===== src/rtl/riscv_hpc_roi.sv =====
// Retire-driven performance counter with a PC-delimited region-of-interest window.
// Optional taken-branch counter enabled by defining HPC_ROI_BRANCH_CNT_EN.
module riscv_hpc_roi #(
    parameter int unsigned CNT_W = 32
) (
    input  logic             clk_i,
    input  logic             rst_x,
    input  logic             rst_cpu_i,
    input  logic             cfg_en_i,
    input  logic [31:0]      cfg_start_pc_i,
    input  logic [31:0]      cfg_end_pc_i,
    input  logic             retire_valid_i,
    input  logic [31:0]      retire_pc_i,
    input  logic             retire_br_taken_i,
    output logic [31:0]      req_pc_o,
    output logic [31:0]      HPC_req_retired_o,
    output logic [CNT_W-1:0] roi_inst_cnt_o,
    output logic [CNT_W-1:0] roi_cycle_cnt_o,
    output logic [CNT_W-1:0] roi_br_cnt_o,
    output logic [1:0]       roi_state_o,
    output logic             roi_done_o
);

    typedef enum logic [1:0] {
        StIdle  = 2'd0,
        StArmed = 2'd1,
        StRun   = 2'd2,
        StDone  = 2'd3
    } roi_state_e;

    localparam logic [CNT_W-1:0] CntMax = '1;
    localparam logic [CNT_W-1:0] CntOne = CNT_W'(1);

    roi_state_e       r_state;
    logic [31:0]      r_pc;
    logic [31:0]      r_retired;
    logic [CNT_W-1:0] r_inst;
    logic [CNT_W-1:0] r_cyc;
    logic             r_done;

    logic             w_hit_start;
    logic             w_hit_end;
    logic [CNT_W-1:0] w_inst_inc;
    logic [CNT_W-1:0] w_cyc_inc;

    assign w_hit_start = retire_valid_i && (retire_pc_i == cfg_start_pc_i);
    assign w_hit_end   = retire_valid_i && (retire_pc_i == cfg_end_pc_i);

    // Saturating increments: ROI counters stick at all-ones instead of wrapping.
    assign w_inst_inc = (r_inst == CntMax) ? r_inst : r_inst + CntOne;
    assign w_cyc_inc  = (r_cyc == CntMax) ? r_cyc : r_cyc + CntOne;

`ifdef HPC_ROI_BRANCH_CNT_EN
    logic [CNT_W-1:0] r_br;
    logic [CNT_W-1:0] w_br_next;
    logic [CNT_W-1:0] w_br_first;

    assign w_br_next  = (retire_br_taken_i && (r_br != CntMax)) ? r_br + CntOne : r_br;
    assign w_br_first = retire_br_taken_i ? CntOne : '0;
    assign roi_br_cnt_o = r_br;
`else
    logic w_unused_br;

    assign w_unused_br  = retire_br_taken_i;
    assign roi_br_cnt_o = '0;
`endif

    always_ff @(posedge clk_i or negedge rst_x) begin
        if (!rst_x) begin
            r_state   <= StIdle;
            r_pc      <= '0;
            r_retired <= '0;
            r_inst    <= '0;
            r_cyc     <= '0;
            r_done    <= 1'b0;
`ifdef HPC_ROI_BRANCH_CNT_EN
            r_br      <= '0;
`endif
        end else if (rst_cpu_i) begin
            r_state   <= StIdle;
            r_pc      <= '0;
            r_retired <= '0;
            r_inst    <= '0;
            r_cyc     <= '0;
            r_done    <= 1'b0;
`ifdef HPC_ROI_BRANCH_CNT_EN
            r_br      <= '0;
`endif
        end else begin
            r_done <= 1'b0;
            // Retire tracking is independent of the ROI window.
            if (retire_valid_i) begin
                r_pc      <= retire_pc_i;
                r_retired <= r_retired + 32'd1;
            end
            if (!cfg_en_i) begin
                r_state <= StIdle;
            end else begin
                unique case (r_state)
                    StIdle: begin
                        r_state <= StArmed;
                        r_inst  <= '0;
                        r_cyc   <= '0;
`ifdef HPC_ROI_BRANCH_CNT_EN
                        r_br    <= '0;
`endif
                    end
                    StArmed: begin
                        if (w_hit_start) begin
                            r_inst <= CntOne;
                            r_cyc  <= CntOne;
`ifdef HPC_ROI_BRANCH_CNT_EN
                            r_br   <= w_br_first;
`endif
                            if (w_hit_end) begin
                                r_state <= StDone;
                                r_done  <= 1'b1;
                            end else begin
                                r_state <= StRun;
                            end
                        end
                    end
                    StRun: begin
                        r_cyc <= w_cyc_inc;
                        if (retire_valid_i) begin
                            r_inst <= w_inst_inc;
`ifdef HPC_ROI_BRANCH_CNT_EN
                            r_br   <= w_br_next;
`endif
                        end
                        if (w_hit_end) begin
                            r_state <= StDone;
                            r_done  <= 1'b1;
                        end
                    end
                    StDone: begin
                        r_state <= StDone;
                    end
                    default: begin
                        r_state <= StIdle;
                    end
                endcase
            end
        end
    end

    assign req_pc_o          = r_pc;
    assign HPC_req_retired_o = r_retired;
    assign roi_inst_cnt_o    = r_inst;
    assign roi_cycle_cnt_o   = r_cyc;
    assign roi_state_o       = r_state;
    assign roi_done_o        = r_done;

endmodule

===== config.mk =====
export PLATFORM = asap7
export DESIGN_NAME = riscv_hpc_roi
export DESIGN_NICKNAME = d
export VERILOG_FILES = /design/src/rtl/riscv_hpc_roi.sv
export SDC_FILE = /design/constraint.sdc
export NUM_CORES = 1
export LEC_CHECK = 0
export ABC_AREA = 1
export BUFFER_PORTS_ARGS = -buffer_cell BUFx4_ASAP7_75t_R
export CAP_MARGIN = 20
export CORE_ASPECT_RATIO = 1.75
export CORE_MARGIN = 2
export CORE_UTILIZATION = 38
export CORNER = TC
export CTS_BUF_LIST = BUFx2_ASAP7_75t_R
export DETAILED_ROUTE_END_ITERATION = 10
export PLACE_DENSITY = 0.65
export SLEW_MARGIN = 20
export SYNTH_ARGS = -nofsm -noshare
export SYNTH_HDL_FRONTEND = slang
export SYNTH_SLANG_ARGS = --single-unit

===== constraint.sdc =====
# times in ps, capacitances in fF
create_clock -name clk_i -period 290 [get_ports clk_i]
set_input_delay 43.5 -clock clk_i [delete_from_list [all_inputs] [get_ports clk_i]]
set_output_delay 43.5 -clock clk_i [all_outputs]
set_load 2 [all_outputs]

==> impl_metrics.ini, run 1 <==
[synth]
synthSimpleGateAreaFrac_pct = 27.85
synth_xor_area_share_pct = 4.022
yosysTopAreaCell = DFFASRHQNx1
syn_avg_cell_area_um2 = 0.1242
synth-adder-area-share_pct = 0
syn_area_um2 = 147.6
ys_ff_latch = 131
synth_comb_area_leader = simple AND/OR/NAND/NOR gates
yosysSeqAreaShare_pct = 33.66
synth_area_leaders = DFFASRHQNx1, OAI21x1, NOR2x1
synth-compound-area-share_pct = 23.18
ys_warn_count = 1
syn_inst = 1188
synthDistinctLibCells = 40
synth_top_area_share_pct = 33.66

[critical_path]
critical_path_class = register to register
cpPeakStageDelay_ps = 72
cp-start-kind = register
path_max_fanout = 7
cp_top_family = simple AND/OR/NAND/NOR gates
worst-path-buf-inv = 3
arrival_ps = 399
cp.required_ps = 374
path_cells = NOR2x1 -> NAND2x2 -> NOR2x2 -> NAND2x2 -> NOR3x2 -> NAND2x2 -> BUFx6f -> OAI21x1 -> BUFx6f -> BUFx12f -> OAI21x1 -> OAI21x1
slowest_stage = DFFASRHQNx1
critPathCaptureType = register

[sta]
post-route-min-period_ps = 314.5
fin_ws_ps = -24.48
final_max_slew_viol_count = 0
skew_ps = 9.365
slew_headroom_pct = 60.05
timing.hold.ws_ps = 10.99
setup_viol = 65
rsz0062_at_grt = yes
final_hold_viol_count = 0
final.period_utilization_pct = 108.4
worst_pin_slew_ps = 127.9
fmax_mhz = 3180

[routing]
wire_per_inst_um = 2.157
num_vias = 12702
viasPerCell = 6.217
first_pass_iters = 4
ant_nets = 0
drt-total-wl_um = 4407
drt_iter0_drc = 174
drc_errors = 0

[floorplan]
pin_count = 265
die_w_um = 18.90
start_util_pct = 38.88
fp-row-count = 95
die_area_um2 = 568.1
die_y_um = 30.07
core_area_um2 = 379.5

[layout]
layout_commonest_cell = BUFx4
stdcell_area_um2 = 210.7
areaGrowthSynthToFinish_pct = 42.79
final_core_util_pct = 55.51
layout.nets = 1942
num_antenna_cells = 0
mostFrequentLayoutCells = BUFx4, BUFx3, INVx1
nFillCells = 2069
fin_cells = 2043
drive_gt1_share_pct = 41.55

[pwr]
power_leakage_nw = 195.1
p_per_area_mw_per_mm2 = 4587
switching_share_pct = 41.90
intPower_w = 0.0005612
p_total_w = 0.0009663
power_frac_seq_pct = 33.5
p_clk_share_pct = 33.3
power_frac_comb_pct = 33.1
switchingPower_w = 0.0004049
peakVddDrop_v = 0.002323

[clocking]
clkSinkCount = 131
clk-insertion-delay-late_ps = 91
cts_tree = built
path_clk_slew_ps = 46
cts_made_buffers = 17
cts-root-buf = BUFx2
clk_path_buf_depth = 2
cts_max_level = 4

[place]
hpwl_um = 3596
gp_congestion = 0.5700
dp.cells = 1906
postPlaceCellArea_um2 = 196.7
portBuffers = 231

[min_path]
hp-class = primary input to register

[global_route]
grt_pass1_vias = 12264
grt_pass1_wl_um = 6691
grt_overflow_total = 0
grt_usage_pct = 9.297
grt_max_degree = 54

[run_status]
status = finished, violations left
violations = setup timing

[run]
maxCapViolCount = 0
==> cells in the mapped netlist, drive strengths merged <==
cell type and instances:
BUF 67, XNOR2 12, OR3 39, AO21 38
AND3 40, TIELO 1, AOI211 2, TIEHI 1
AOI22 14, OA211 3, OA22 3, OR5 3
AND4 12, OA21 29, AND5 2, NAND3 12
NOR2 136, AO22 41, OR2 6, INV 225
OAI21 148, AOI21 15, AND2 38, OR4 11
AOI221 1, XOR2 25, NAND2 119, OAI22 1
DFFASRHQN 131, NOR3 13
==> sequential cells by signal, indices dropped and copies added (netlist names) <==
name / cells
HPC_req_retired_o: 32
req_pc_o: 32
roi_cycle_cnt_o: 32
roi_inst_cnt_o: 32
roi_state_o: 2
roi_done_o: 1
==> repair_timing <==
action                                  in CTS  in global routing
hold endpoints to repair                    60                 14
gates cloned                                 4                  1
gates resized for setup                     43                 44
endpoints found under the setup margin      77                113
setup buffers                               20                 27
hold buffers                                42                 14
pin swaps                                   33                 32
==> layout make-up <==
class	count	area (µm²)	share of cell area (%)
well taps	190	5.540	2.630
clock inverters	14	1.502	0.7128
repair buffers	539	52.18	24.77
multi-input cells	763	82.61	39.21
inverters	225	10.75	5.100
flip-flops and latches	131	49.66	23.57
clock buffers	18	1.312	0.6228
tie cells	163	7.130	3.384
==> layer usage <==
layer  vias to the layer above  routed length (µm)  global-route usage, %  part of all wire, %
M3                         748                2334                  20.93                   53
M2                        6885                1369                  16.75                   31
M1                        4945                   -                      -                    -
M6                           0                   0                      0                    0
M7                           -                   0                      0                    0
M4                         124                 565                  5.029                   13
M5                           0                 138                  2.285                  3.1
==> power groups by stage <==
stage          Combinational, W  Sequential, W  Clock (W)
6_report               0.000320       0.000324   0.000322
5_1_grt                0.000336       0.000324   0.000345
4_1_cts                0.000314       0.000324   0.000330
3_5_place_dp           0.000300       0.000336          0
3_3_place_gp           0.000299       0.000336          0
2_1_floorplan          0.000169       0.000337          0
==> kinds of logic after synthesis <==
logic type,Yosys count
XOR/XNOR,37
buffers and inverters,292
AND/OR/NAND/NOR,431
flip-flops,131
AO/OA/AOI/OAI,295
other,2
==> worst paths after layout <==
path                                                start                           endpoint  slack, ps  cells past startpoint
setup / recovery           roi_cycle_cnt_o[3]$_DFFE_PN0P_    roi_cycle_cnt_o[11]$_DFFE_PN0P_        -24                     12
hold / removal                                  rst_cpu_i  HPC_req_retired_o[19]$_DFFE_PN0P_         11                      3
setup reg to reg           roi_cycle_cnt_o[3]$_DFFE_PN0P_    roi_cycle_cnt_o[11]$_DFFE_PN0P_        -24                     12
hold reg to reg                  req_pc_o[22]$_DFFE_PN0P_           req_pc_o[22]$_DFFE_PN0P_         68                      2
max in group asynchronous                           rst_x     roi_inst_cnt_o[16]$_DFFE_PN0P_        216                      4
min in group asynchronous                           rst_x     roi_inst_cnt_o[26]$_DFFE_PN0P_         12                      4
==> worst register-to-register path: cells and delay by family, from the launching register on <==
kind / cells / stage delay, ps
and+or+nand+nor: 6 / 122
DFF: 1 / 72
buffers and inverters: 3 / 73
AOI/OAI and AO/OA: 3 / 44
==> per-stage QoR <==
stage               setup slack (ps)  TNS [ps]
floorplan                     -41.92     -2436
global placement              -34.57     -1874
detailed placement            -35.97     -2001
CTS                           -21.84     -1248
global route                  -38.71     -2237
finish                        -24.48     -1290
No activity file was read; power rests on OpenSTA's default activity.
==> run 2, diff against run 1 <==
Settings changed: PLACE_DENSITY 0.65 to 0.63.
Clock period 290 ps to 365 ps, I/O delays scaled along.
==> run 2 against run 1 <==
  * The flow now finishes without violations
  * Flip-flop and latch count is the same
  * Worst hold slack gained 2.1 ps
  * First-iteration DRC count shrank 2.3%
  * Routed wire length shrank 2.9%
  * Sequential share of layout area grew 2.6 points
  * Count of clock-buffer cells in the layout shrank 1
  * Non-clock buffer count shrank 201
  * Core utilization shrank 5.6 points
  * Largest cell class unchanged
  * Highest routed layer unchanged
==> impl_metrics.ini, run 2 (same netlist as run 1, synthesis figures left out) <==
[run_status]
status = finished, final reports clean

[place]
postPlaceCellArea_um2 = 180.7
gp_congestion = 0.5537
portBuffers = 231
hpwl_um = 3382
dp.cells = 1733

[floorplan]
pin_count = 265
die_y_um = 30.07
core_area_um2 = 379.5
start_util_pct = 38.88
fp-row-count = 95
die_w_um = 18.90
die_area_um2 = 568.1

[routing]
wl_m4_um = 586
drc_errors = 0
ant_nets = 0
drt-total-wl_um = 4280
first_pass_iters = 4
drt_iter0_drc = 170
route.layer.m2.wl_um = 1416
num_vias = 11863
wl_m3_um = 2130
viasPerCell = 6.437
wire_per_inst_um = 2.322

[critical_path]
critical_path_class = register to register
arrival_ps = 420
cp.required_ps = 433
cp-start-kind = register
critPathCaptureType = register
path_max_fanout = 17

[sta]
final_hold_viol_count = 0
setup_viol = 0
finalSetupTns_ps = 0
timing.hold.ws_ps = 13.12
worst_pin_slew_ps = 132.8
final.period_utilization_pct = 96.48
slew_headroom_pct = 58.50
post-route-min-period_ps = 352.2
fmax_mhz = 2840
skew_ps = 10.07
final_max_slew_viol_count = 0

[global_route]
grt_util_m2_pct = 16.75
grt_max_degree = 46
grt_pass1_wl_um = 6356
grt_overflow_total = 0
busiest_layer = M3
grt_usage_pct = 8.902
grt_util_m3_pct = 18.68
grtUsagem4_pct = 5.652
grt_pass1_vias = 11182

[clocking]
cts_made_buffers = 17
cts_tree = built
clk-insertion-delay-late_ps = 90
cts_max_level = 4
clkSinkCount = 131
path_clk_slew_ps = 41
clk_path_buf_depth = 2
cts-root-buf = BUFx2

[min_path]
hp-class = primary input to register

[layout]
mostFrequentLayoutCells = BUFx4, INVx1, OAI21x1
layout_commonest_cell = BUFx4
stdcell_area_um2 = 189.6
drive_gt1_share_pct = 31.58
fin_cells = 1843
num_antenna_cells = 0
layout.nets = 1742
areaGrowthSynthToFinish_pct = 28.49

[pwr]
p_total_w = 0.0007402
p_per_area_mw_per_mm2 = 3904
power_leakage_nw = 151.7
peakVddDrop_v = 0.001970

[run]
maxCapViolCount = 0
[run 2: layer usage]
| metal | share of wire [%] | up-vias |
|---|---|---|
| M4 | 14 | 113 |
| M3 | 50 | 657 |
| M2 | 33 | 6547 |
| M7 | 0 | - |
| M5 | 3.4 | 0 |
| M1 | - | 4546 |
| M6 | 0 | 0 |
[run 2: cell type report]
class                      count  area, µm²
sequential                   131      49.66
inverter                     225      10.26
timing repair inverter         1    0.08748
clock buffer                  17      1.239
tap                          190      5.540
tie                          163      7.130
fill                        2077      189.9
clock inverter                15      1.735
multi-input combinational    763      81.23
timing repair buffer         338      32.70
[run 2: worst paths after layout]
check | cells after the start | end | start | slack [ps]
min in group asynchronous | 4 | roi_done_o$_DFF_PN0_ | rst_x | 19
max in group asynchronous | 5 | roi_inst_cnt_o[4]$_DFFE_PN0P_ | rst_x | 245
setup reg to reg | 11 | roi_inst_cnt_o[2]$_DFFE_PN0P_ | roi_inst_cnt_o[0]$_DFFE_PN0P_ | 13
hold / removal | 3 | req_pc_o[21]$_DFFE_PN0P_ | retire_pc_i[21] | 13
setup / recovery | 11 | roi_inst_cnt_o[2]$_DFFE_PN0P_ | roi_inst_cnt_o[0]$_DFFE_PN0P_ | 13
hold reg to reg | 2 | req_pc_o[23]$_DFFE_PN0P_ | req_pc_o[23]$_DFFE_PN0P_ | 68
[run 2: report_power, final]
part,internal (W),switching (W)
combinational,0.000100,0.000124
clock,0.0000678,0.000190
sequential,0.000253,0.00000607
[run 2: worst max-delay path: stages (launching register included)]
cell         delay (ps)
DFFASRHQNx1          76
NOR2x2               25
NAND2x2              24
NOR3x2               24
NAND2x2              22
NOR2x2               24
AND2x4               26
OAI21x1              14
BUFx6f               25
NAND2x2              13
BUFx6f               32
OAI21x1              19
[run 2: through the flow]
step	worst slack [ps]	util, %
after CTS	0.2381	49.44
after floorplan	31.13	-
after global routing	-1.856	49.95
after detailed placement	0.1839	47.61
after global placement	4.406	47.61
final	12.84	49.95
[run 2: repair_timing]
| item | CTS | global route |
|---|---|---|
| hold buffers | 54 | 16 |
| setup buffers | 0 | 7 |
| resized for setup | 2 | 1 |
| endpoints found under the hold margin | 76 | 16 |
| setup endpoints to repair | 32 | 64 |
| gates cloned | 0 | 1 |
| pin swaps | 0 | 4 |
==> run 3, diff against run 2 <==
Settings changed: CORE_MARGIN 2 to unset.
==> run 3 against run 2 <==
  * Core utilization decreased by 0.72 points
  * Via count grew 0.41%
  * Count of clock-buffer cells in the layout up 1
  * Largest power group unchanged
  * Critical endpoint is now roi_inst_cnt_o[20]$_DFFE_PN0P_
  * Worst setup slack got worse by 5.7 ps
  * Critical path depth did not move
  * Clock power is 5% lower
  * Sequential share of layout area hardly changed
==> impl_metrics.ini, run 3 (same netlist as run 1, synthesis figures left out) <==
[critical_path]
cp.required_ps = 446
critical_path_class = register to register
path_max_fanout = 16
cp-start-kind = register
path_cells = NOR2x1 -> NAND2x2 -> NOR3x2 -> NAND2x2 -> NOR2x2 -> AND2x4 -> OAI21x1 -> BUFx3 -> INVx6 -> OAI21x1 -> OAI21x1
path_common_cell = OAI21x1
slowest_stage = DFFASRHQNx1
cpPeakStageDelay_ps = 78
arrival_ps = 439
critPathCaptureType = register

[sta]
fmax_mhz = 2794
timing.hold.ws_ps = 11.87
final_max_slew_viol_count = 0
fin_ws_ps = 7.100
setup_viol = 0
final.period_utilization_pct = 98.05
post-route-min-period_ps = 357.9
skew_ps = 8.286
worst_pin_slew_ps = 137.1
slew_headroom_pct = 57.16
final_hold_viol_count = 0

[global_route]
grt_max_degree = 44
grt_overflow_total = 0
grt_usage_pct = 10.07
grt_pass1_wl_um = 6012
grt_pass1_vias = 11362

[pwr]
p_per_area_mw_per_mm2 = 3848
power_frac_seq_pct = 35.5
intPower_w = 0.0004194
power_leakage_nw = 151.7
switchingPower_w = 0.0003097
power_frac_comb_pct = 30.9
peakVddDrop_v = 0.001557
switching_share_pct = 42.47
p_clk_share_pct = 33.7

[routing]
wire_per_inst_um = 2.156
ant_nets = 0
drt-total-wl_um = 3986
wl_m4_um = 440
route.layer.m2.wl_um = 1343
viasPerCell = 6.442
num_vias = 11912
drt_iter0_drc = 166
drc_errors = 0
first_pass_iters = 3
wl_m3_um = 2093

[floorplan]
core_area_um2 = 384.9
die_w_um = 16.90
die_area_um2 = 474.2
fp-row-count = 96
die_y_um = 28.07
start_util_pct = 38.33
pin_count = 265

[clocking]
clk-insertion-delay-late_ps = 89
clk_path_buf_depth = 2
cts_made_buffers = 17
clkSinkCount = 131
cts_max_level = 4
cts_tree = built
path_clk_slew_ps = 41
cts-root-buf = BUFx2

[layout]
final_core_util_pct = 49.23
areaGrowthSynthToFinish_pct = 28.43
layout.nets = 1746
drive_gt1_share_pct = 31.80
layout_commonest_cell = BUFx4
num_antenna_cells = 0
stdcell_area_um2 = 189.5
mostFrequentLayoutCells = BUFx4, INVx1, OAI21x1

[place]
preCtsSetupSlack_ps = 6.663
portBuffers = 231
gp_congestion = 0.5581
postPlaceCellArea_um2 = 181.1
hpwl_um = 3093

[run]
maxCapViolCount = 0

[min_path]
hp-class = primary input to register

[run_status]
status = finished, final reports clean
==> run 3: changes by cell type in the layout (fill, tap and decap cells not counted), sizes merged <==
cell,change
BUF,+5
CKINVDC,-2
INV,+1
==> run 3: metal layers <==
metal	vias up	GRT usage [%]	part of all wire, %
M4	115	4.406	11
M5	0	2.288	2.7
M6	0	0	0
M7	-	0	0
M1	4553	-	-
M2	6553	20.15	34
M3	691	22.07	53
==> run 3: worst paths after layout <==
| path | start | to | slack [ps] | cells past startpoint |
|---|---|---|---|---|
| min reg2reg | HPC_req_retired_o[30]$_DFFE_PN0P_ | HPC_req_retired_o[30]$_DFFE_PN0P_ | 67 | 1 |
| min in group asynchronous | rst_x | roi_cycle_cnt_o[15]$_DFFE_PN0P_ | 25 | 4 |
| min | retire_pc_i[21] | req_pc_o[21]$_DFFE_PN0P_ | 12 | 3 |
| max reg2reg | roi_inst_cnt_o[4]$_DFFE_PN0P_ | roi_inst_cnt_o[20]$_DFFE_PN0P_ | 7 | 11 |
| max | roi_inst_cnt_o[4]$_DFFE_PN0P_ | roi_inst_cnt_o[20]$_DFFE_PN0P_ | 7 | 11 |
| max in group asynchronous | rst_x | roi_cycle_cnt_o[17]$_DFFE_PN0P_ | 235 | 5 |
==> run 3: what timing repair did <==
item	CTS	global route
endpoints found under the setup margin	16	65
pin swaps	0	2
gates resized for setup	1	2
setup buffers	0	6
gates cloned	0	1
hold buffers	51	19
endpoints found under the hold margin	78	19
==> run 3: final cells by class <==
cell class / instances / area, µm²
Clock buffer: 18 / 1.312
Clock inverter: 14 / 1.123
Fill cell: 2097 / 195.4
Inverter: 225 / 10.26
Multi-Input combinational cell: 763 / 81.36
Sequential cell: 131 / 49.66
Tap cell: 192 / 5.599
Tie cell: 163 / 7.130
Timing Repair Buffer: 342 / 32.97
Timing Repair inverter: 1 / 0.08748
==> run 3: stage by stage <==
step           instances  total power, W  TNS, ps
2_1_floorplan       1349       0.0004024        0
3_3_place_gp        1740       0.0004800        0
3_5_place_dp        1740       0.0004808        0
4_1_cts             1823       0.0007345        0
5_1_grt             1849       0.0007619   -3.006
6_report            1849       0.0007292        0
==> run 3: power groups by stage <==
stage                     clock network (W)  registers (W)  logic [W]
after floorplan                           0       0.000268   0.000135
after global placement                    0       0.000268   0.000212
after detailed placement                  0       0.000268   0.000212
after CTS                          0.000254       0.000259   0.000222
after global routing               0.000267       0.000259   0.000236
final                              0.000245       0.000259   0.000225
==> run 3: worst max-delay path, delay by kind of cell (launching register included) <==
kind / cells / cell delay, ps
and+or+nand+nor: 6 / 147
DFF: 1 / 78
AOI/OAI and AO/OA: 3 / 63
buffers and inverters: 2 / 45
